The PDK used here is IHP SG13G2 with a modified .lib file: the timing, capacitance and power values were changed, while the .lef, .gds and wire RC files are unchanged. All results below are for the modified .lib, and differ from what the original PDK gives.

### src/rtl/instruction_fetch_if.sv
// Instruction-memory request/response bus between the fetch stage and imem.
// Single outstanding request; one rvalid strobe per request.
interface instruction_fetch_if;
    logic        imem_req;
    logic [31:0] imem_addr;
    logic        imem_rvalid;
    logic [31:0] imem_rdata;

    modport master (
        output imem_req,
        output imem_addr,
        input  imem_rvalid,
        input  imem_rdata
    );

    modport slave (
        input  imem_req,
        input  imem_addr,
        output imem_rvalid,
        output imem_rdata
    );
endinterface

### src/rtl/instruction_fetch.sv
// IF stage: owns the fetch PC, issues single-outstanding imem requests and
// drives the IF/ID register, handling stall, redirect and stale responses.
module instruction_fetch #(
    parameter logic [31:0] RESET_PC = 32'h0000_0000
) (
    input  logic                       clk,
    input  logic                       rst,
    instruction_fetch_if.master        imem,
    input  logic [1:0]                 next_pc_sel,
    input  logic [31:0]                jump_addr,
    input  logic [31:0]                trap_addr,
    input  logic                       stall,
    output logic [31:0]                inst_o,
    output logic [31:0]                pc_o,
    output logic                       inst_valid
);

    typedef enum logic [1:0] {
        PC_PLUS4 = 2'b00,
        JUMP     = 2'b01,
        TRAP     = 2'b10
    } next_pc_type_e;

    typedef enum logic [1:0] {
        BOOT     = 2'b00,
        WAIT_RSP = 2'b01,
        HOLD     = 2'b10,
        DISCARD  = 2'b11
    } fetch_state_e;

    localparam logic [31:0] NOP = 32'h0000_0013;

    fetch_state_e state_q;
    logic [31:0]  fetch_pc_q;
    logic [31:0]  buf_inst_q;
    logic [31:0]  inst_q;
    logic [31:0]  pc_q;
    logic         valid_q;

    logic         redirect;
    logic [31:0]  target_raw;
    logic [31:0]  target;
    logic [31:0]  pc_plus4;
    logic         req;
    logic [31:0]  req_addr;

    assign redirect   = (next_pc_sel != PC_PLUS4);
    assign target_raw = next_pc_sel[1] ? trap_addr : jump_addr;
    assign target     = {target_raw[31:2], 2'b00};
    assign pc_plus4   = fetch_pc_q + 32'd4;

    // Request is combinational so a response can be followed by the next
    // request in the same cycle (1 instruction/cycle with 1-cycle memory).
    always_comb begin
        req      = 1'b0;
        req_addr = fetch_pc_q;
        if (!rst) begin
            case (state_q)
                BOOT: begin
                    req      = 1'b1;
                    req_addr = redirect ? target : fetch_pc_q;
                end
                WAIT_RSP: begin
                    if (imem.imem_rvalid) begin
                        if (redirect) begin
                            req      = 1'b1;
                            req_addr = target;
                        end else if (!stall) begin
                            req      = 1'b1;
                            req_addr = pc_plus4;
                        end
                    end
                end
                HOLD: begin
                    if (redirect) begin
                        req      = 1'b1;
                        req_addr = target;
                    end else if (!stall) begin
                        req      = 1'b1;
                        req_addr = pc_plus4;
                    end
                end
                DISCARD: begin
                    if (imem.imem_rvalid) begin
                        req      = 1'b1;
                        req_addr = redirect ? target : fetch_pc_q;
                    end
                end
                default: ;
            endcase
        end
    end

    assign imem.imem_req  = req;
    assign imem.imem_addr = req_addr;

    always_ff @(posedge clk or posedge rst) begin
        if (rst) begin
            state_q    <= BOOT;
            fetch_pc_q <= RESET_PC;
            buf_inst_q <= '0;
            inst_q     <= NOP;
            pc_q       <= '0;
            valid_q    <= 1'b0;
        end else begin
            // A redirect always bubbles IF/ID; pc_o is deliberately kept.
            if (redirect) begin
                inst_q  <= NOP;
                valid_q <= 1'b0;
            end
            case (state_q)
                BOOT: begin
                    if (redirect) begin
                        fetch_pc_q <= target;
                    end
                    state_q <= WAIT_RSP;
                end
                WAIT_RSP: begin
                    if (redirect) begin
                        fetch_pc_q <= target;
                        if (!imem.imem_rvalid) begin
                            state_q <= DISCARD;
                        end
                    end else if (imem.imem_rvalid) begin
                        if (!stall) begin
                            inst_q     <= imem.imem_rdata;
                            pc_q       <= fetch_pc_q;
                            valid_q    <= 1'b1;
                            fetch_pc_q <= pc_plus4;
                        end else begin
                            buf_inst_q <= imem.imem_rdata;
                            state_q    <= HOLD;
                        end
                    end
                end
                HOLD: begin
                    if (redirect) begin
                        fetch_pc_q <= target;
                        state_q    <= WAIT_RSP;
                    end else if (!stall) begin
                        inst_q     <= buf_inst_q;
                        pc_q       <= fetch_pc_q;
                        valid_q    <= 1'b1;
                        fetch_pc_q <= pc_plus4;
                        state_q    <= WAIT_RSP;
                    end
                end
                DISCARD: begin
                    // Waiting out a stale response; its data is never used.
                    if (redirect) begin
                        fetch_pc_q <= target;
                    end
                    if (imem.imem_rvalid) begin
                        state_q <= WAIT_RSP;
                    end
                end
                default: state_q <= BOOT;
            endcase
        end
    end

    assign inst_o     = inst_q;
    assign pc_o       = pc_q;
    assign inst_valid = valid_q;

endmodule

### src/flat_wrapper.sv
// flat-port wrapper written by rule: the top's interface ports become plain ports
module instruction_fetch_flat 
#(
    parameter logic [31:0] RESET_PC = 32'h0000_0000
)
  (clk, rst, next_pc_sel, jump_addr, trap_addr, stall, inst_o, pc_o, inst_valid, imem_imem_req, imem_imem_addr, imem_imem_rvalid, imem_imem_rdata);
  instruction_fetch_if imem_i ();
  input  logic clk;
  input  logic rst;
  input  logic [1:0] next_pc_sel;
  input  logic [31:0] jump_addr;
  input  logic [31:0] trap_addr;
  input  logic stall;
  output logic [31:0] inst_o;
  output logic [31:0] pc_o;
  output logic inst_valid;
  output wire logic [$bits(imem_i.imem_req)-1:0] imem_imem_req;
  output wire logic [$bits(imem_i.imem_addr)-1:0] imem_imem_addr;
  input wire logic [$bits(imem_i.imem_rvalid)-1:0] imem_imem_rvalid;
  input wire logic [$bits(imem_i.imem_rdata)-1:0] imem_imem_rdata;
  assign imem_imem_req = imem_i.imem_req;
  assign imem_imem_addr = imem_i.imem_addr;
  assign imem_i.imem_rvalid = imem_imem_rvalid;
  assign imem_i.imem_rdata = imem_imem_rdata;
  instruction_fetch #(.RESET_PC(RESET_PC)) u_core (.clk(clk), .rst(rst), .imem(imem_i), .next_pc_sel(next_pc_sel), .jump_addr(jump_addr), .trap_addr(trap_addr), .stall(stall), .inst_o(inst_o), .pc_o(pc_o), .inst_valid(inst_valid));
endmodule
### config.mk
export PLATFORM = ihp-sg13g2
export DESIGN_NAME = instruction_fetch_flat
export DESIGN_NICKNAME = d
export VERILOG_FILES = /design/src/rtl/instruction_fetch_if.sv /design/src/rtl/instruction_fetch.sv /design/src/flat_wrapper.sv
export SDC_FILE = /design/constraint.sdc
export NUM_CORES = 1
export LEC_CHECK = 0
export BUFFER_PORTS_ARGS = -buffer_cell sg13g2_buf_2
export CORE_MARGIN = 22
export CORE_UTILIZATION = 30
export CTS_CLUSTER_DIAMETER = 150
export DETAILED_ROUTE_END_ITERATION = 7
export LIB_FILES = /design/modified/sg13g2_stdcell_typ_1p20V_25C.lib
export RECOVER_POWER = 25
export SLEW_MARGIN = 20
export SYNTH_ARGS = -nofsm -noshare
export SYNTH_HDL_FRONTEND = slang
export SYNTH_SLANG_ARGS = --single-unit
### constraint.sdc
create_clock -name clk -period 2.93 [get_ports clk]
set_clock_uncertainty 0.05 [all_clocks]
set_input_delay 0.1465 -clock clk [delete_from_list [all_inputs] [get_ports clk]]
set_output_delay 0.1465 -clock clk [all_outputs]
set_load 0.05 [all_outputs]
### ihp-sg13g2_excerpts/config.mk
# Some lines of ihp-sg13g2/config.mk
# The design's config.mk overrides what is set with ?=.
export DONT_USE_CELLS += \
sg13g2_lgcp_1 \
sg13g2_sighold \
sg13g2_slgcp_1 \
sg13g2_dfrbp_2
export MIN_ROUTING_LAYER    ?= Metal2
export MAX_ROUTING_LAYER    ?= Metal5
### ihp-sg13g2_excerpts/tech.lef
# Some lines of ihp-sg13g2/lef/sg13g2_tech.lef
LAYER Metal2
  TYPE ROUTING ;
  DIRECTION VERTICAL ;
  PITCH 0.48 ;
  WIDTH 0.20 ;
END Metal2
LAYER Metal3
  TYPE ROUTING ;
  DIRECTION HORIZONTAL ;
  PITCH 0.42 ;
  WIDTH 0.20 ;
END Metal3
LAYER Metal4
  TYPE ROUTING ;
  DIRECTION VERTICAL ;
  PITCH 0.48 ;
  WIDTH 0.20 ;
END Metal4
LAYER Metal5
  TYPE ROUTING ;
  DIRECTION HORIZONTAL ;
  PITCH 0.42 ;
  WIDTH 0.20 ;
END Metal5
# Some lines of ihp-sg13g2/lef/sg13g2_stdcell.lef
SITE CoreSite
  CLASS CORE ;
  SIZE 0.48 BY 3.78 ;
END CoreSite
### ihp-sg13g2_excerpts/setRC.tcl
# Some lines of ihp-sg13g2/setRC.tcl
# kohm/um and pF/um, for estimates until the routed wires are extracted.
set_layer_rc -layer Metal2 -resistance 2.53519E-03 -capacitance 1.69121E-04
set_layer_rc -layer Metal3 -resistance 1.54329E-03 -capacitance 1.82832E-04
set_layer_rc -layer Metal4 -resistance 6.31424E-04 -capacitance 1.66454E-04
set_layer_rc -layer Metal5 -resistance 6.84051E-04 -capacitance 8.57431E-05
set_wire_rc -signal -resistance 2.07259E-03 -capacitance 1.73072E-04
set_wire_rc -clock -resistance 2.48603E-03 -capacitance 1.44812E-04
### ihp-sg13g2_excerpts/modified/cells.lib
/* modified .lib: these are not the original PDK's values */
/* An excerpt, not the whole library; the values are the modified ones that the flow read. Cells:
   for some kinds of gate, the type with the most instances after synthesis of the first run. Some
   cells of the worst setup path after layout of the first run are included. Delay tables are given
   for some arcs of that path, cut to the rows and columns near its slews and loads. Further tables
   are examples, with their first few index points only. Other cells, attributes and tables are
   omitted. */
/* /design/modified/sg13g2_stdcell_typ_1p20V_25C.lib (modified) */
library (sg13g2_stdcell_typ_1p20V_25C) {
  delay_model : table_lookup;
  capacitive_load_unit (1,pf);
  leakage_power_unit : "1pW";
  time_unit : "1ns";
  voltage_unit : "1V";
  input_threshold_pct_fall : 50;
  input_threshold_pct_rise : 50;
  nom_voltage : 1.2;
  output_threshold_pct_fall : 50;
  output_threshold_pct_rise : 50;
  slew_lower_threshold_pct_fall : 20;
  slew_lower_threshold_pct_rise : 20;
  slew_upper_threshold_pct_fall : 80;
  slew_upper_threshold_pct_rise : 80;
  power_lut_template (POWER_7x7ds1) {
    variable_1 : input_transition_time;
    variable_2 : total_output_net_capacitance;
  }
  lu_table_template (TIMING_DELAY_7x7ds1) {
    variable_1 : input_net_transition;
    variable_2 : total_output_net_capacitance;
  }
  power_lut_template (passive_POWER_7x1ds1) {
    variable_1 : input_transition_time;
  }
  cell (sg13g2_a21oi_1) {
    area : 9.072;
    cell_leakage_power : 68.6862;
    pin (Y) {
      direction : "output";
      function : "!((A1*A2)+B1)";
      timing () {
        related_pin : "A1";
        timing_sense : negative_unate;
        timing_type : combinational;
        cell_rise (TIMING_DELAY_7x7ds1) {
          index_1 ("0.0186, 0.0966");
          index_2 ("0.001, 0.0234, 0.039");
          values ( \
            "0.0501939, 0.191212, 0.287548", \
            "0.0777331, 0.225943, 0.322732" \
          );
        }
      }
    }
    pin (A1) {
      direction : "input";
      capacitance : 0.00397837;
    }
    pin (A2) {
      direction : "input";
      capacitance : 0.00402533;
    }
    pin (B1) {
      direction : "input";
      capacitance : 0.00379934;
    }
  }
  cell (sg13g2_and2_1) {
    area : 9.072;
    cell_leakage_power : 66.0528;
    pin (X) {
      direction : "output";
      function : "(A*B)";
      timing () {
        related_pin : "A";
        timing_sense : positive_unate;
        timing_type : combinational;
        cell_rise (TIMING_DELAY_7x7ds1) {
          index_1 ("0.0186, 0.0966");
          index_2 ("0.001, 0.0234");
          values ( \
            "0.0609937, 0.124275", \
            "0.0906082, 0.154785" \
          );
        }
      }
    }
    pin (A) {
      direction : "input";
      capacitance : 0.00241543;
    }
    pin (B) {
      direction : "input";
      capacitance : 0.00240931;
    }
  }
  cell (sg13g2_buf_1) {
    area : 7.2576;
    cell_leakage_power : 103.698;
    pin (X) {
      direction : "output";
      function : "A";
      timing () {
        related_pin : "A";
        timing_sense : positive_unate;
        timing_type : combinational;
        cell_rise (TIMING_DELAY_7x7ds1) {
          index_1 ("0.0966, 0.174");
          index_2 ("0.039, 0.0648");
          values ( \
            "0.206376, 0.283218", \
            "0.229347, 0.306319" \
          );
        }
      }
    }
    pin (A) {
      direction : "input";
      capacitance : 0.00210495;
    }
  }
  cell (sg13g2_dfrbpq_1) {
    area : 48.9888;
    cell_leakage_power : 357.361;
    pin (Q) {
      direction : "output";
      function : "IQ";
      timing () {
        related_pin : "CLK";
        timing_sense : non_unate;
        timing_type : rising_edge;
        cell_rise (TIMING_DELAY_7x7ds1) {
          index_1 ("0.0186, 0.0966, 0.174");
          index_2 ("0.001, 0.0234, 0.039");
          values ( \
            "0.112545, 0.15952, 0.190708", \
            "0.139596, 0.186985, 0.218256", \
            "0.158077, 0.20538, 0.236643" \
          );
        }
      }
    }
    pin (CLK) {
      direction : "input";
      capacitance : 0.00265889;
      internal_power () {
        rise_power (passive_POWER_7x1ds1) {
          index_1 ("0.0186, 0.0966, 0.174");
          values ( \
            "0.00784323, 0.00756895, 0.0075877" \
          );
        }
      }
    }
    pin (D) {
      direction : "input";
      capacitance : 0.00136284;
    }
    pin (RESET_B) {
      direction : "input";
      capacitance : 0.00488319;
    }
    ff (IQ,IQN) {
      clear : "RESET_B'";
      clocked_on : "CLK";
      next_state : "D";
    }
  }
  cell (sg13g2_dlygate4sd3_1) {
    area : 16.3296;
    pin (X) {
      direction : "output";
      function : "A";
      timing () {
        related_pin : "A";
        timing_sense : positive_unate;
        timing_type : combinational;
        cell_fall (TIMING_DELAY_7x7ds1) {
          index_1 ("0.0186, 0.0966");
          index_2 ("0.001, 0.0234");
          values ( \
            "0.384055, 0.467646", \
            "0.43022, 0.513785" \
          );
        }
      }
    }
    pin (A) {
      direction : "input";
      capacitance : 0.00139663;
    }
  }
  cell (sg13g2_inv_1) {
    area : 5.4432;
    cell_leakage_power : 47.8824;
    pin (Y) {
      direction : "output";
      function : "!(A)";
      timing () {
        related_pin : "A";
        timing_sense : negative_unate;
        timing_type : combinational;
        cell_rise (TIMING_DELAY_7x7ds1) {
          index_1 ("0.0186, 0.0966, 0.174");
          index_2 ("0.001, 0.0234, 0.039");
          values ( \
            "0.0154235, 0.0636727, 0.0961028", \
            "0.0298751, 0.0955342, 0.129256", \
            "0.0370945, 0.120773, 0.158428" \
          );
        }
      }
    }
    pin (A) {
      direction : "input";
      capacitance : 0.00263805;
    }
  }
  cell (sg13g2_mux2_1) {
    area : 18.144;
    cell_leakage_power : 142.877;
    pin (X) {
      direction : "output";
      function : "(!S*A0)+(S*A1)";
      timing () {
        related_pin : "A0";
        timing_sense : positive_unate;
        timing_type : combinational;
        cell_rise (TIMING_DELAY_7x7ds1) {
          index_1 ("0.0186, 0.0966, 0.174");
          index_2 ("0.001, 0.0234");
          values ( \
            "0.0878716, 0.166418", \
            "0.127371, 0.206288", \
            "0.154251, 0.234161" \
          );
        }
      }
      internal_power () {
        related_pin : "S";
        rise_power (POWER_7x7ds1) {
          index_1 ("0.0186, 0.0966, 0.174");
          index_2 ("0.001, 0.0234");
          values ( \
            "0.00907677, 0.00945737", \
            "0.00898543, 0.00934673", \
            "0.00895423, 0.00924473" \
          );
        }
      }
    }
    pin (A0) {
      direction : "input";
      capacitance : 0.00316983;
    }
    pin (A1) {
      direction : "input";
      capacitance : 0.00328846;
    }
    pin (S) {
      direction : "input";
      capacitance : 0.00575735;
    }
  }
  cell (sg13g2_nand2_1) {
    area : 7.2576;
    cell_leakage_power : 51.1847;
    pin (Y) {
      direction : "output";
      function : "!(A*B)";
    }
    pin (A) {
      direction : "input";
      capacitance : 0.0040403;
    }
    pin (B) {
      direction : "input";
      capacitance : 0.00416937;
    }
  }
  cell (sg13g2_nand3_1) {
    area : 9.072;
    pin (Y) {
      direction : "output";
      function : "!(A*B*C)";
      timing () {
        related_pin : "C";
        timing_sense : negative_unate;
        timing_type : combinational;
        cell_fall (TIMING_DELAY_7x7ds1) {
          index_1 ("0.0966, 0.174, 0.3294, 0.6408");
          index_2 ("0.001, 0.0234");
          values ( \
            "0.0779193, 0.210337", \
            "0.0938957, 0.235172", \
            "0.115854, 0.277703", \
            "0.144505, 0.348148" \
          );
        }
      }
    }
    pin (A) {
      direction : "input";
      capacitance : 0.00403168;
    }
    pin (B) {
      direction : "input";
      capacitance : 0.00421329;
    }
    pin (C) {
      direction : "input";
      capacitance : 0.00417084;
    }
  }
  cell (sg13g2_nand3b_1) {
    area : 12.7008;
    pin (Y) {
      direction : "output";
      function : "!(!A_N*B*C)";
      timing () {
        related_pin : "A_N";
        timing_sense : positive_unate;
        timing_type : combinational;
        cell_fall (TIMING_DELAY_7x7ds1) {
          index_1 ("0.0966, 0.174");
          index_2 ("0.001, 0.0234, 0.039, 0.0648");
          values ( \
            "0.101246, 0.230899, 0.318871, 0.463994", \
            "0.119504, 0.249226, 0.337375, 0.482491" \
          );
        }
      }
    }
    pin (A_N) {
      direction : "input";
      capacitance : 0.00311158;
    }
    pin (B) {
      direction : "input";
      capacitance : 0.00416233;
    }
    pin (C) {
      direction : "input";
      capacitance : 0.00418578;
    }
  }
  cell (sg13g2_nor2_1) {
    area : 7.2576;
    cell_leakage_power : 64.6803;
    pin (Y) {
      direction : "output";
      function : "!(A+B)";
    }
    pin (A) {
      direction : "input";
      capacitance : 0.00304068;
    }
    pin (B) {
      direction : "input";
      capacitance : 0.00291906;
    }
  }
  cell (sg13g2_nor4_2) {
    area : 21.7728;
    pin (Y) {
      direction : "output";
      function : "!(A+B+C+D)";
      timing () {
        related_pin : "A";
        timing_sense : negative_unate;
        timing_type : combinational;
        cell_rise (TIMING_DELAY_7x7ds1) {
          index_1 ("0.0966, 0.174, 0.3294");
          index_2 ("0.001, 0.0468");
          values ( \
            "0.109328, 0.329696", \
            "0.122651, 0.345323", \
            "0.14075, 0.372779" \
          );
        }
      }
    }
    pin (A) {
      direction : "input";
      capacitance : 0.00575888;
    }
    pin (B) {
      direction : "input";
      capacitance : 0.00571716;
    }
    pin (C) {
      direction : "input";
      capacitance : 0.00567206;
    }
    pin (D) {
      direction : "input";
      capacitance : 0.00553397;
    }
  }
  cell (sg13g2_o21ai_1) {
    area : 9.072;
    cell_leakage_power : 78.5168;
    pin (Y) {
      direction : "output";
      function : "!((A1+A2)*B1)";
      timing () {
        related_pin : "A1";
        timing_sense : negative_unate;
        timing_type : combinational;
        cell_rise (TIMING_DELAY_7x7ds1) {
          index_1 ("0.0966, 0.174, 0.3294");
          index_2 ("0.001, 0.0234");
          values ( \
            "0.0934413, 0.250911", \
            "0.111606, 0.27809", \
            "0.137376, 0.327831" \
          );
        }
      }
      internal_power () {
        related_pin : "B1";
        rise_power (POWER_7x7ds1) {
          index_1 ("0.0186, 0.0966, 0.174");
          index_2 ("0.001, 0.0234, 0.039");
          values ( \
            "0.00184697, 0.00240706, 0.00239875", \
            "0.00167971, 0.00214965, 0.00219215", \
            "0.00184142, 0.00199189, 0.0021406" \
          );
        }
      }
    }
    pin (A1) {
      direction : "input";
      capacitance : 0.00330412;
    }
    pin (A2) {
      direction : "input";
      capacitance : 0.00327379;
    }
    pin (B1) {
      direction : "input";
      capacitance : 0.00314544;
    }
  }
  cell (sg13g2_or2_1) {
    area : 9.072;
    cell_leakage_power : 64.3412;
    pin (X) {
      direction : "output";
      function : "(A+B)";
    }
    pin (A) {
      direction : "input";
      capacitance : 0.00311063;
    }
    pin (B) {
      direction : "input";
      capacitance : 0.00289437;
    }
  }
  cell (sg13g2_or3_2) {
    area : 14.5152;
    pin (X) {
      direction : "output";
      function : "(A+B+C)";
      timing () {
        related_pin : "B";
        timing_sense : positive_unate;
        timing_type : combinational;
        cell_fall (TIMING_DELAY_7x7ds1) {
          index_1 ("0.0966, 0.174, 0.3294");
          index_2 ("0.001, 0.0468, 0.078");
          values ( \
            "0.206226, 0.3048, 0.349209", \
            "0.231732, 0.330983, 0.375393", \
            "0.273627, 0.376093, 0.4213" \
          );
        }
      }
    }
    pin (A) {
      direction : "input";
      capacitance : 0.00325797;
    }
    pin (B) {
      direction : "input";
      capacitance : 0.00317714;
    }
    pin (C) {
      direction : "input";
      capacitance : 0.00301985;
    }
  }
  cell (sg13g2_xnor2_1) {
    area : 14.5152;
    cell_leakage_power : 87.6452;
    pin (Y) {
      direction : "output";
      function : "!(A^B)";
      timing () {
        related_pin : "A";
        timing_sense : non_unate;
        timing_type : combinational;
        cell_rise (TIMING_DELAY_7x7ds1) {
          index_1 ("0.0186, 0.0966, 0.174");
          index_2 ("0.001, 0.0234");
          values ( \
            "0.0511323, 0.17523", \
            "0.0770215, 0.205468", \
            "0.0931044, 0.231585" \
          );
        }
      }
    }
    pin (A) {
      direction : "input";
      capacitance : 0.00657749;
    }
    pin (B) {
      direction : "input";
      capacitance : 0.00595332;
    }
  }
}
# results with the modified .lib
# Cells and area after synthesis of the first run, for the excerpt's cell types
[synth_cell_usage]
columns = ["cell", "count", "area_um2"]
rows = [
  ["dfrbpq_1", 131, 6417.5],
  ["nand2_1", 129, 936.2],
  ["o21ai_1", 112, 1016.1],
  ["mux2_1", 65, 1179.4],
  ["a21oi_1", 56, 508.0],
  ["nor2_1", 45, 326.6],
  ["inv_1", 42, 228.6],
  ["buf_1", 40, 290.3],
  ["nand3_1", 23, 208.7],
  ["and2_1", 17, 154.2],
  ["xnor2_1", 12, 174.2],
  ["or2_1", 8, 72.6],
  ["nand3b_1", 6, 76.2],
  ["nor4_2", 3, 65.3],
  ["or3_2", 2, 29.0],
  ["other types (18)", 214, 2596.1],
  ["total", 905, 14279.1],
]

# Slew, load and delay along the final worst setup path of the first run
# Loads are pin plus wire capacitance. Wire resistance can move a delay away from a plain table lookup.
[layout_launch]
path_kind = "input to output"
input_arrival_ns = 0.1465
[layout_arcs]
columns = ["cell", "arc", "edges", "input_wire_delay_ns", "input_transition_ns", "load_pF", "cell_delay_ns"]
rows = [
  ["dlygate4sd3_1", "A -> X", "fall -> fall", 0.0000, 0.0000, 0.0041, 0.3848],
  ["buf_2", "A -> X", "fall -> fall", 0.0000, 0.0428, 0.0565, 0.1541],
  ["nand3b_1", "A_N -> Y", "fall -> fall", 0.0014, 0.1017, 0.0340, 0.2916],
  ["or3_2", "B -> X", "fall -> fall", 0.0003, 0.2799, 0.0401, 0.3462],
  ["nor4_2", "A -> Y", "fall -> rise", 0.0010, 0.1147, 0.0096, 0.1540],
  ["buf_1", "A -> X", "rise -> rise", 0.0001, 0.1269, 0.0479, 0.2414],
  ["nand3_1", "C -> Y", "rise -> fall", 0.0006, 0.2137, 0.0143, 0.1867],
  ["o21ai_1", "A1 -> Y", "fall -> rise", 0.0001, 0.1503, 0.0074, 0.1527],
  ["nand3_1", "C -> Y", "rise -> fall", 0.0001, 0.1125, 0.0077, 0.1213],
  ["buf_2", "A -> X", "fall -> fall", 0.0001, 0.0859, 0.0619, 0.1826],
]
[layout_path_end]
t_arrival_ns = 2.3680
required_time_ns = 2.7335
path_slack_ns = 0.3655

# results with the modified .lib
==> flow_summary.toml, run 1 <==
[logic_synthesis]
syn_nets = 1007
syn-instance-count = 905
netlist_area_mm2 = 0.0143
synth_top_flop_cell = "dfrbpq_1"
yosysSeqAreaShare = 0.449
syn_avg_cell_area_um2 = 15.8
synth_warnings = 1
ys_seq_elements = 131
synth_cell_types = 33

[hold_path]
holdPathEnd = "u_core.fetch_pc_q[14]"
hold_class = "in2reg"
hold_depth = 3
min_from = "jump_addr[14]"

[route]
wl_metal4_um = 850
vias = 7503
route.detailed.drc = 0
wl_per_cell_um = 32.8
ant_nets = 0
drt_pass1_iterations = 4
wl_metal2_um = 19300
drt_wl_total_um = 39200
avgViaCountPerCell = 6.27
metal3WireLength_um = 19100
drt-initial-drc-count = 421

[sta]
setup_tns_ps = 0
slew_viol_final = 0
timing.hold.ws_ps = 24.3
drv_fanout = 1
max_freq_mhz = 390
worstMarginPinSlew_ps = 580
grt_setup_unrepaired = "false"
fin_crit_ps = 2560
slew_headroom = 0.769
finalSetupViolations = 0
hold_violations = 0
period_share = 0.875

[die]
start_util = 0.304
fp.dieW_um = 262
die_h_um = 262
pin_count = 200
fp-row-count = 57
die_area_mm2 = 0.0687
n_tap_cell = 0
core_mm2 = 0.0470

[placement]
dpl.hpwl_um = 30500
io_buffers = 195
place_congestion = 0.591
placedCellCount = 1101

[layout]
syn2layout_area_growth_pct = 25.0
diodes = 0
stdcell_count = 1196
final_layout_size_suffix_gt1_frac = 0.195
final_cell_mix = "176 x buf_2, 131 x dfrbpq_1, 129 x nand2_1"
num-nets-final = 1297
final_common_cell = "buf_2"

[critical_path]
max_stage_delay_ps = 380
cp.depth = 10
reg2regPathDepth = 7
critPathBufInv = 4
path_class = "in2out"
critPathMaxFanout = 8
arrival_ps = 2370
timing.rr.end = "u_core.fetch_pc_q[21]"
critPathCaptureType = "output pin"
worst_setup_path_start_kind = "primary input"
cp_slowest_cell = "dlygate4sd3_1"
r2r_slack_ps = 840
crit_chain = "dlygate4sd3_1 -> buf_2 -> nand3b_1 -> or3_2 -> nor4_2 -> buf_1 -> nand3_1 -> o21ai_1 -> nand3_1 -> buf_2"
reg2reg_from = "u_core.fetch_pc_q[3]"
required_ps = 2730
cp_top_family = "simple AND/OR/NAND/NOR gates"

[clocking]
cts_made_buffers = 49
root_buffer = "buf_8"
cts.clk_slew.worst_paths_ps = 30
clock-sinks = 131
clockBufferDepth = 3
clk_latency_ps = 400
cts_resized = 0
tritoncts = "built"
h-tree-depth = 5

[power]
power_leakage_nw = 1170
vdd_drop_max_mv = 5.65
powerDensity_mw_per_mm2 = 278

[global_routing]
grt_use_metal4 = 0
top_usage_layer = "Metal2"
grt_use_metal2 = 0.173
grt_util_all_layers = 0.0748
use_metal3 = 0.130
grt_start_max_net_pins = 17
grt_pass1_vias = 7798
grt_pass1_wl_um = 58100
grt_overflow_total = 0
grt_antenna_before_repair = 0

[outcome]
status = "complete, but fails checks"
failed_checks = "max-fanout violations"

[flow_run]
drv_cap = 0
-- area by class of cell --
class / instances / area, µm²
Sequential cell: 131 / 6420
Fill cell: 2990 / 29100
Clock inverter: 3 / 16.3
Timing Repair Buffer: 335 / 3140
Inverter: 42 / 229
Clock buffer: 49 / 1500
Multi-Input combinational cell: 636 / 6540
-- registers in the layout, indices dropped and copies added (netlist names) --
name               cells
u_core.buf_inst_q     32
u_core.pc_o           32
u_core.fetch_pc_q     32
u_core.inst_o         32
u_core.state_q         2
u_core.inst_valid      1
-- synth_stat cells (5+ instances only) --
library cell	count	area, µm²
nand4_1	12	131
and2_1	17	154
or2_1	8	72.6
nor2b_1	5	45.4
buf_4	9	131
nand3_1	23	209
buf_8	17	401
buf_2	30	272
a221oi_1	10	145
nand2b_1	21	191
nor3_1	11	99.8
and3_1	5	63.5
a21oi_1	56	508
and4_1	5	72.6
xnor2_1	12	174
buf_1	40	290
xor2_1	8	116
inv_1	42	229
dfrbpq_1	131	6420
o21ai_1	112	1020
mux2_1	65	1180
nand3b_1	6	76.2
nand2_1	129	936
nor2_1	45	327
a21o_1	16	203
a22oi_1	55	597
-- worst max path at each step --
stage                               endpoint           start  slack (ps)
final                     imem_imem_addr[31]           stall         370
after global routing      imem_imem_addr[31]           stall         210
after CTS                 imem_imem_addr[30]           stall         410
after detailed placement      u_core.pc_o[7]  next_pc_sel[1]         660
after global placement        u_core.pc_o[7]  next_pc_sel[1]         730
after floorplan           imem_imem_addr[13]             rst         200
-- where the power goes --
| part | internal, W | switching (W) |
|---|---|---|
| logic | 0.000312 | 0.000732 |
| registers | 0.00199 | 0.000145 |
| clock network | 0.00113 | 0.000660 |
| total | 0.00343 | 0.00154 |
-- repair_timing --
item,4_1_cts,5_1_grt
endpoints found under the hold margin,71,0
setup buffers,0,0
hold buffers,43,0
-- per-stage QoR --
stage	setup slack [ps]	util	instance area, µm²	power [W]
floorplan	197	-	14300	0.00287
global placement	733	0.334	15700	0.00316
detailed placement	659	0.334	15700	0.00317
CTS	414	0.381	17900	0.00501
global route	213	0.380	17800	0.00519
finish	366	0.380	17800	0.00497
-- worst register-to-register path: stages (launching register included) --
cell and delay [ps]:
dfrbpq_1 190, nand3b_1 280, or3_2 350, nor4_2 230, mux2_1 250, a221oi_1 150, dlygate4sd3_1 470, o21ai_1 50
-- cells by family after synthesis --
| group | Yosys count | synth area share |
|---|---|---|
| and+or+nand+nor | 301 | 0.181 |
| AOI/OAI and AO/OA | 249 | 0.173 |
| buffers and inverters | 138 | 0.0926 |
| DFF | 131 | 0.449 |
| muxes | 66 | 0.0840 |
| xor gates and xnor gates | 20 | 0.0203 |
-- per-layer routing --
metal	part of all wire	up-vias
Metal5	0.000026	-
Metal4	0.022	2
Metal3	0.49	175
Metal2	0.49	3519
Metal1	-	3807
(Power assumes the default switching activity.)
==> run 2: changes to the inputs <==
==> constraint.sdc (replaced) <==
create_clock -name clk -period 2.93 [get_ports clk]
set_clock_uncertainty 0.05 [all_clocks]
set_input_delay 0.586 -clock clk [delete_from_list [all_inputs] [get_ports clk]]
set_output_delay 0.586 -clock clk [all_outputs]
set_load 0.05 [all_outputs]
# results with the modified .lib
==> run 2 against run 1 <==
The flow still finishes with violations (max-fanout violations). Register-to-register slack gained 230 ps. Flip-flop and latch count is the same. Fmax shrank 7.6%. Routed wire length fell by 1.4%. Worst hold slack gained 140 ps. Via count down 2.3%. Sequential power is essentially flat. Critical endpoint is now imem_imem_addr[13]. Largest cell class unchanged. Highest routed layer unchanged.
==> flow_summary.toml, run 2 (synthesized netlist as in run 1, its figures left out) <==
[route]
wl_metal4_um = 1310
wl_per_cell_um = 33.2
wl_metal2_um = 18600
route.detailed.drc = 0
metal3WireLength_um = 18800
ant_nets = 0
drt-initial-drc-count = 378
vias = 7330
drt_wl_total_um = 38700
drt_pass1_iterations = 4
avgViaCountPerCell = 6.29

[hold_path]
hold_depth = 1
hold_class = "reg2reg"

[critical_path]
critPathCaptureType = "output pin"
required_ps = 2290
critPathMaxFanout = 6
worst_setup_path_start_kind = "primary input"
arrival_ps = 2140
path_class = "in2out"
reg2regPathDepth = 9

[global_routing]
grt_use_metal2 = 0.169
grt_pass1_vias = 7670
grt_use_metal4 = 0.00164
grt_pass1_wl_um = 56700
grt_util_all_layers = 0.0734
grt_antenna_before_repair = 0
use_metal3 = 0.127
grt_start_max_net_pins = 17
top_usage_layer = "Metal2"
grt_overflow_total = 0

[clocking]
clk_latency_ps = 390
clock-sinks = 131
tritoncts = "built"
h-tree-depth = 5
cts.clk_slew.worst_paths_ps = 20
root_buffer = "buf_8"
postCtsSetupRepairBufs = 0
clockBufferDepth = 3
hold_buffers = 0
cts_resized = 0
cts_made_buffers = 49

[layout]
final_layout_size_suffix_gt1_frac = 0.209
num-nets-final = 1266
final_common_cell = "buf_2"
fillCellCount = 3041
syn2layout_area_growth_pct = 20.8
diodes = 0
final_cell_mix = "186 x buf_2, 131 x dfrbpq_1, 129 x nand2_1"

[sta]
period_share = 0.947
setup_tns_ps = 0
worstMarginPinSlew_ps = 540
finalSetupViolations = 0
hold_violations = 0
max_freq_mhz = 360
setup_slack_ps = 156
slew_viol_final = 0
grt_setup_unrepaired = "false"
fin_crit_ps = 2770
slew_headroom = 0.785
drv_fanout = 1

[die]
die_area_mm2 = 0.0687
fp.dieW_um = 262
start_util = 0.304
fp-row-count = 57
die_h_um = 262
core_mm2 = 0.0470
n_tap_cell = 0
pin_count = 200

[power]
sequentialPowerShare = 0.430
switchingPower_w = 0.00154
clock_power_share = 0.363
p_comb_frac = 0.207
powerDensity_mw_per_mm2 = 287
power_leakage_nw = 1180
p_int_w = 0.00341
vdd_drop_max_mv = 4.19
netSwitchingFraction = 0.311

[placement]
dpl.hpwl_um = 30900
io_buffers = 195
pre_cts_slack_ps = 140
place_congestion = 0.593

[flow_run]
drv_cap = 0

[outcome]
status = "complete, but fails checks"
failed_checks = "max-fanout violations"
## run 2: cell types whose count changed in the layout (fill, tap and decap cells not counted)
cell | before | now
buf_2 | 176 | 186
buf_1 | 116 | 118
dlygate4sd3_1 | 43 | 0
## run 2: cell type report
| type | instances | area (µm²) | area share |
|---|---|---|---|
| multi-input cells | 636 | 6540 | 0.379 |
| clock inverters | 3 | 16.3 | 0.000947 |
| inverters | 42 | 229 | 0.0133 |
| clock buffers | 49 | 1500 | 0.0872 |
| flip-flops and latches | 131 | 6420 | 0.372 |
| repair buffers | 304 | 2540 | 0.147 |
## run 2: power by group through the flow
| stage | Sequential (W) | Combinational, W | Clock (W) |
|---|---|---|---|
| 5_1_grt | 0.00216 | 0.00111 | 0.00190 |
| 3_5_place_dp | 0.00215 | 0.00104 | 0 |
| 3_3_place_gp | 0.00214 | 0.00103 | 0 |
| 2_1_floorplan | 0.00230 | 0.000558 | 0 |
| 4_1_cts | 0.00213 | 0.00105 | 0.00181 |
| 6_report | 0.00213 | 0.00102 | 0.00180 |
## run 2: routing by layer
metal | share of wire | vias to the layer above
Metal3 | 0.49 | 207
Metal5 | 0.00039 | -
Metal1 | - | 3746
Metal4 | 0.034 | 2
Metal2 | 0.48 | 3375
## run 2: stage by stage
step           hold slack, ps  utilization  power, W  instance area, µm²  std cells
4_1_cts                   168        0.368   0.00499               17300       1165
6_report                  162        0.367   0.00495               17300       1165
3_5_place_dp              163        0.336   0.00318               15800       1113
2_1_floorplan             149            -   0.00286               14300        905
3_3_place_gp              158        0.336   0.00317               15800       1113
5_1_grt                   169        0.367   0.00517               17300       1165
## run 2: final timing paths
check / start / to / slack, ps
worst min-delay path: u_core.fetch_pc_q[0] / u_core.fetch_pc_q[0] / 160
worst max-delay path: stall / imem_imem_addr[13] / 160
worst max register to register: u_core.state_q[0] / u_core.fetch_pc_q[25] / 1070
max in group asynchronous: rst / u_core.pc_o[20] / 1400
worst min register to register: u_core.fetch_pc_q[0] / u_core.fetch_pc_q[0] / 160
min in group asynchronous: rst / u_core.fetch_pc_q[16] / 600
## run 2: critical path, cell delays in order
cell and delay (ps):
buf_2 70, nand3b_1 220, nor4_2 290, buf_1 190, and3_1 190, nand4_1 140, nand2b_1 70, a22oi_1 160
buf_2 220
==> run 3: changes to the inputs <==
--- a/config.mk
+++ b/config.mk
@@ -7,10 +7,11 @@
 export LEC_CHECK = 0
 export BUFFER_PORTS_ARGS = -buffer_cell sg13g2_buf_2
 export CORE_MARGIN = 22
-export CORE_UTILIZATION = 30
+export CORE_UTILIZATION = 51
 export CTS_CLUSTER_DIAMETER = 150
 export DETAILED_ROUTE_END_ITERATION = 7
 export LIB_FILES = /design/modified/sg13g2_stdcell_typ_1p20V_25C.lib
+export PLACE_DENSITY = 0.77
 export RECOVER_POWER = 25
 export SLEW_MARGIN = 20
 export SYNTH_ARGS = -nofsm -noshare
# results with the modified .lib
==> run 3 against run 2 <==
The flow still finishes with violations (max-fanout violations). Cell count is 0.94% higher. Clock-buffer cell count stayed put. Sequential power hardly changed. Highest routed layer unchanged.
==> flow_summary.toml, run 3 (synthesized netlist as in run 1, its figures left out) <==
[sta]
drv_fanout = 1
setup_slack_ps = 170
timing.hold.ws_ps = 166
slew_viol_final = 0
max_freq_mhz = 362
finalSetupViolations = 0
slew_headroom = 0.838
period_share = 0.942
hold_violations = 0
fin_crit_ps = 2760
worstMarginPinSlew_ps = 407
grt_setup_unrepaired = "false"
setup_tns_ps = 0

[route]
avgViaCountPerCell = 6.47
wl_per_cell_um = 30.4
maxUsedRoutingLayer = "Metal5"
drt-initial-drc-count = 405
wl_metal4_um = 2020
vias = 7611
route.detailed.drc = 0
wl_metal2_um = 17500
drt_pass1_iterations = 5
drt_wl_total_um = 35800
metal3WireLength_um = 16300
ant_nets = 0

[flow_run]
drv_cap = 0

[die]
pin_count = 200
fp.dieW_um = 211
start_util = 0.514
n_tap_cell = 0
die_area_mm2 = 0.0447
fp-row-count = 44
die_h_um = 211
core_mm2 = 0.0278

[power]
power_leakage_nw = 492
vdd_drop_max_mv = 6.92
powerDensity_mw_per_mm2 = 284

[placement]
io_buffers = 195
placedCellCount = 1123
pre_cts_slack_ps = 215
dpl.hpwl_um = 28100
place_congestion = 0.575
placed_area_mm2 = 0.0159

[critical_path]
critPathMaxFanout = 5
cp_top_family = "simple AND/OR/NAND/NOR gates"
crit_chain = "buf_2 -> nand3b_1 -> buf_1 -> nor4_2 -> buf_1 -> and3_1 -> nand4_1 -> nand2b_1 -> a22oi_1 -> buf_2"
required_ps = 2290
critPathCaptureType = "output pin"
path_class = "in2out"
arrival_ps = 2120
cp_slowest_cell = "nor4_2"
worst_setup_path_start_kind = "primary input"
max_stage_delay_ps = 260
critPathBufInv = 4

[global_routing]
grt_util_all_layers = 0.105
grt_overflow_total = 0
grt_start_max_net_pins = 17
grt_pass1_wl_um = 53500
grt_pass1_vias = 7562
grt_antenna_before_repair = 0

[clocking]
cts.clk_slew.worst_paths_ps = 20
clockBufferDepth = 3
h-tree-depth = 5
tritoncts = "built"
cts_made_buffers = 49
hold_buffers = 0
root_buffer = "buf_8"
clk_latency_ps = 390
clock-sinks = 131

[layout]
num-nets-final = 1277
diodes = 0
finalInstanceArea_mm2 = 0.0174
final_common_cell = "buf_2"
stdcell_count = 1176
final_cell_mix = "199 x buf_2, 131 x dfrbpq_1, 129 x nand2_1"
fillCellCount = 1435
syn2layout_area_growth_pct = 21.7
final_layout_size_suffix_gt1_frac = 0.219

[hold_path]
hold_class = "reg2reg"

[outcome]
status = "complete, but fails checks"
failed_checks = "max-fanout violations"
run 3: cell count changes in the layout (fill, tap and decap cells not counted):
cell   before  now
buf_8      33   34
buf_2     186  199
buf_4       0    1
buf_1     118  114
run 3: power breakdown:
part	internal (W)	total [W]	switching, W
Sequential	0.00199	0.00213	0.000143
Clock	0.00113	0.00178	0.000649
Combinational	0.000299	0.00102	0.000716
Total	0.00342	0.00493	0.00151
run 3: what timing repair did:
| action | CTS | global route |
|---|---|---|
| setup buffers | 0 | 1 |
| setup endpoints to repair | 0 | 1 |
| resized for setup | 0 | 0 |
run 3: final timing paths:
path	slack, ps	startpoint	end	depth (start not counted)
worst max-delay path	170	stall	imem_imem_addr[13]	10
worst min-delay path	170	u_core.fetch_pc_q[1]	u_core.fetch_pc_q[1]	1
worst max register to register	1150	u_core.state_q[0]	u_core.inst_o[14]	8
worst min register to register	170	u_core.fetch_pc_q[1]	u_core.fetch_pc_q[1]	1
max in group asynchronous	1340	rst	u_core.inst_valid	6
min in group asynchronous	510	rst	u_core.fetch_pc_q[11]	2
run 3: layout make-up:
class	instances	area (µm²)	share of cell area
Multi-Input combinational cell	636	6540	0.376
Clock buffer	49	1500	0.0866
Sequential cell	131	6420	0.369
Inverter	42	229	0.0132
Clock inverter	3	16.3	0.000940
Timing Repair Buffer	315	2670	0.154
run 3: through the flow:
step / power [W] / utilization
global route: 0.00514 / 0.626
global placement: 0.00314 / 0.571
finish: 0.00493 / 0.626
floorplan: 0.00286 / -
detailed placement: 0.00316 / 0.571
CTS: 0.00495 / 0.626
run 3: per-layer routing:
layer	vias to the layer above	track usage
Metal5	-	0
Metal4	3	0.00747
Metal3	292	0.169
Metal2	3540	0.255
Metal1	3776	-
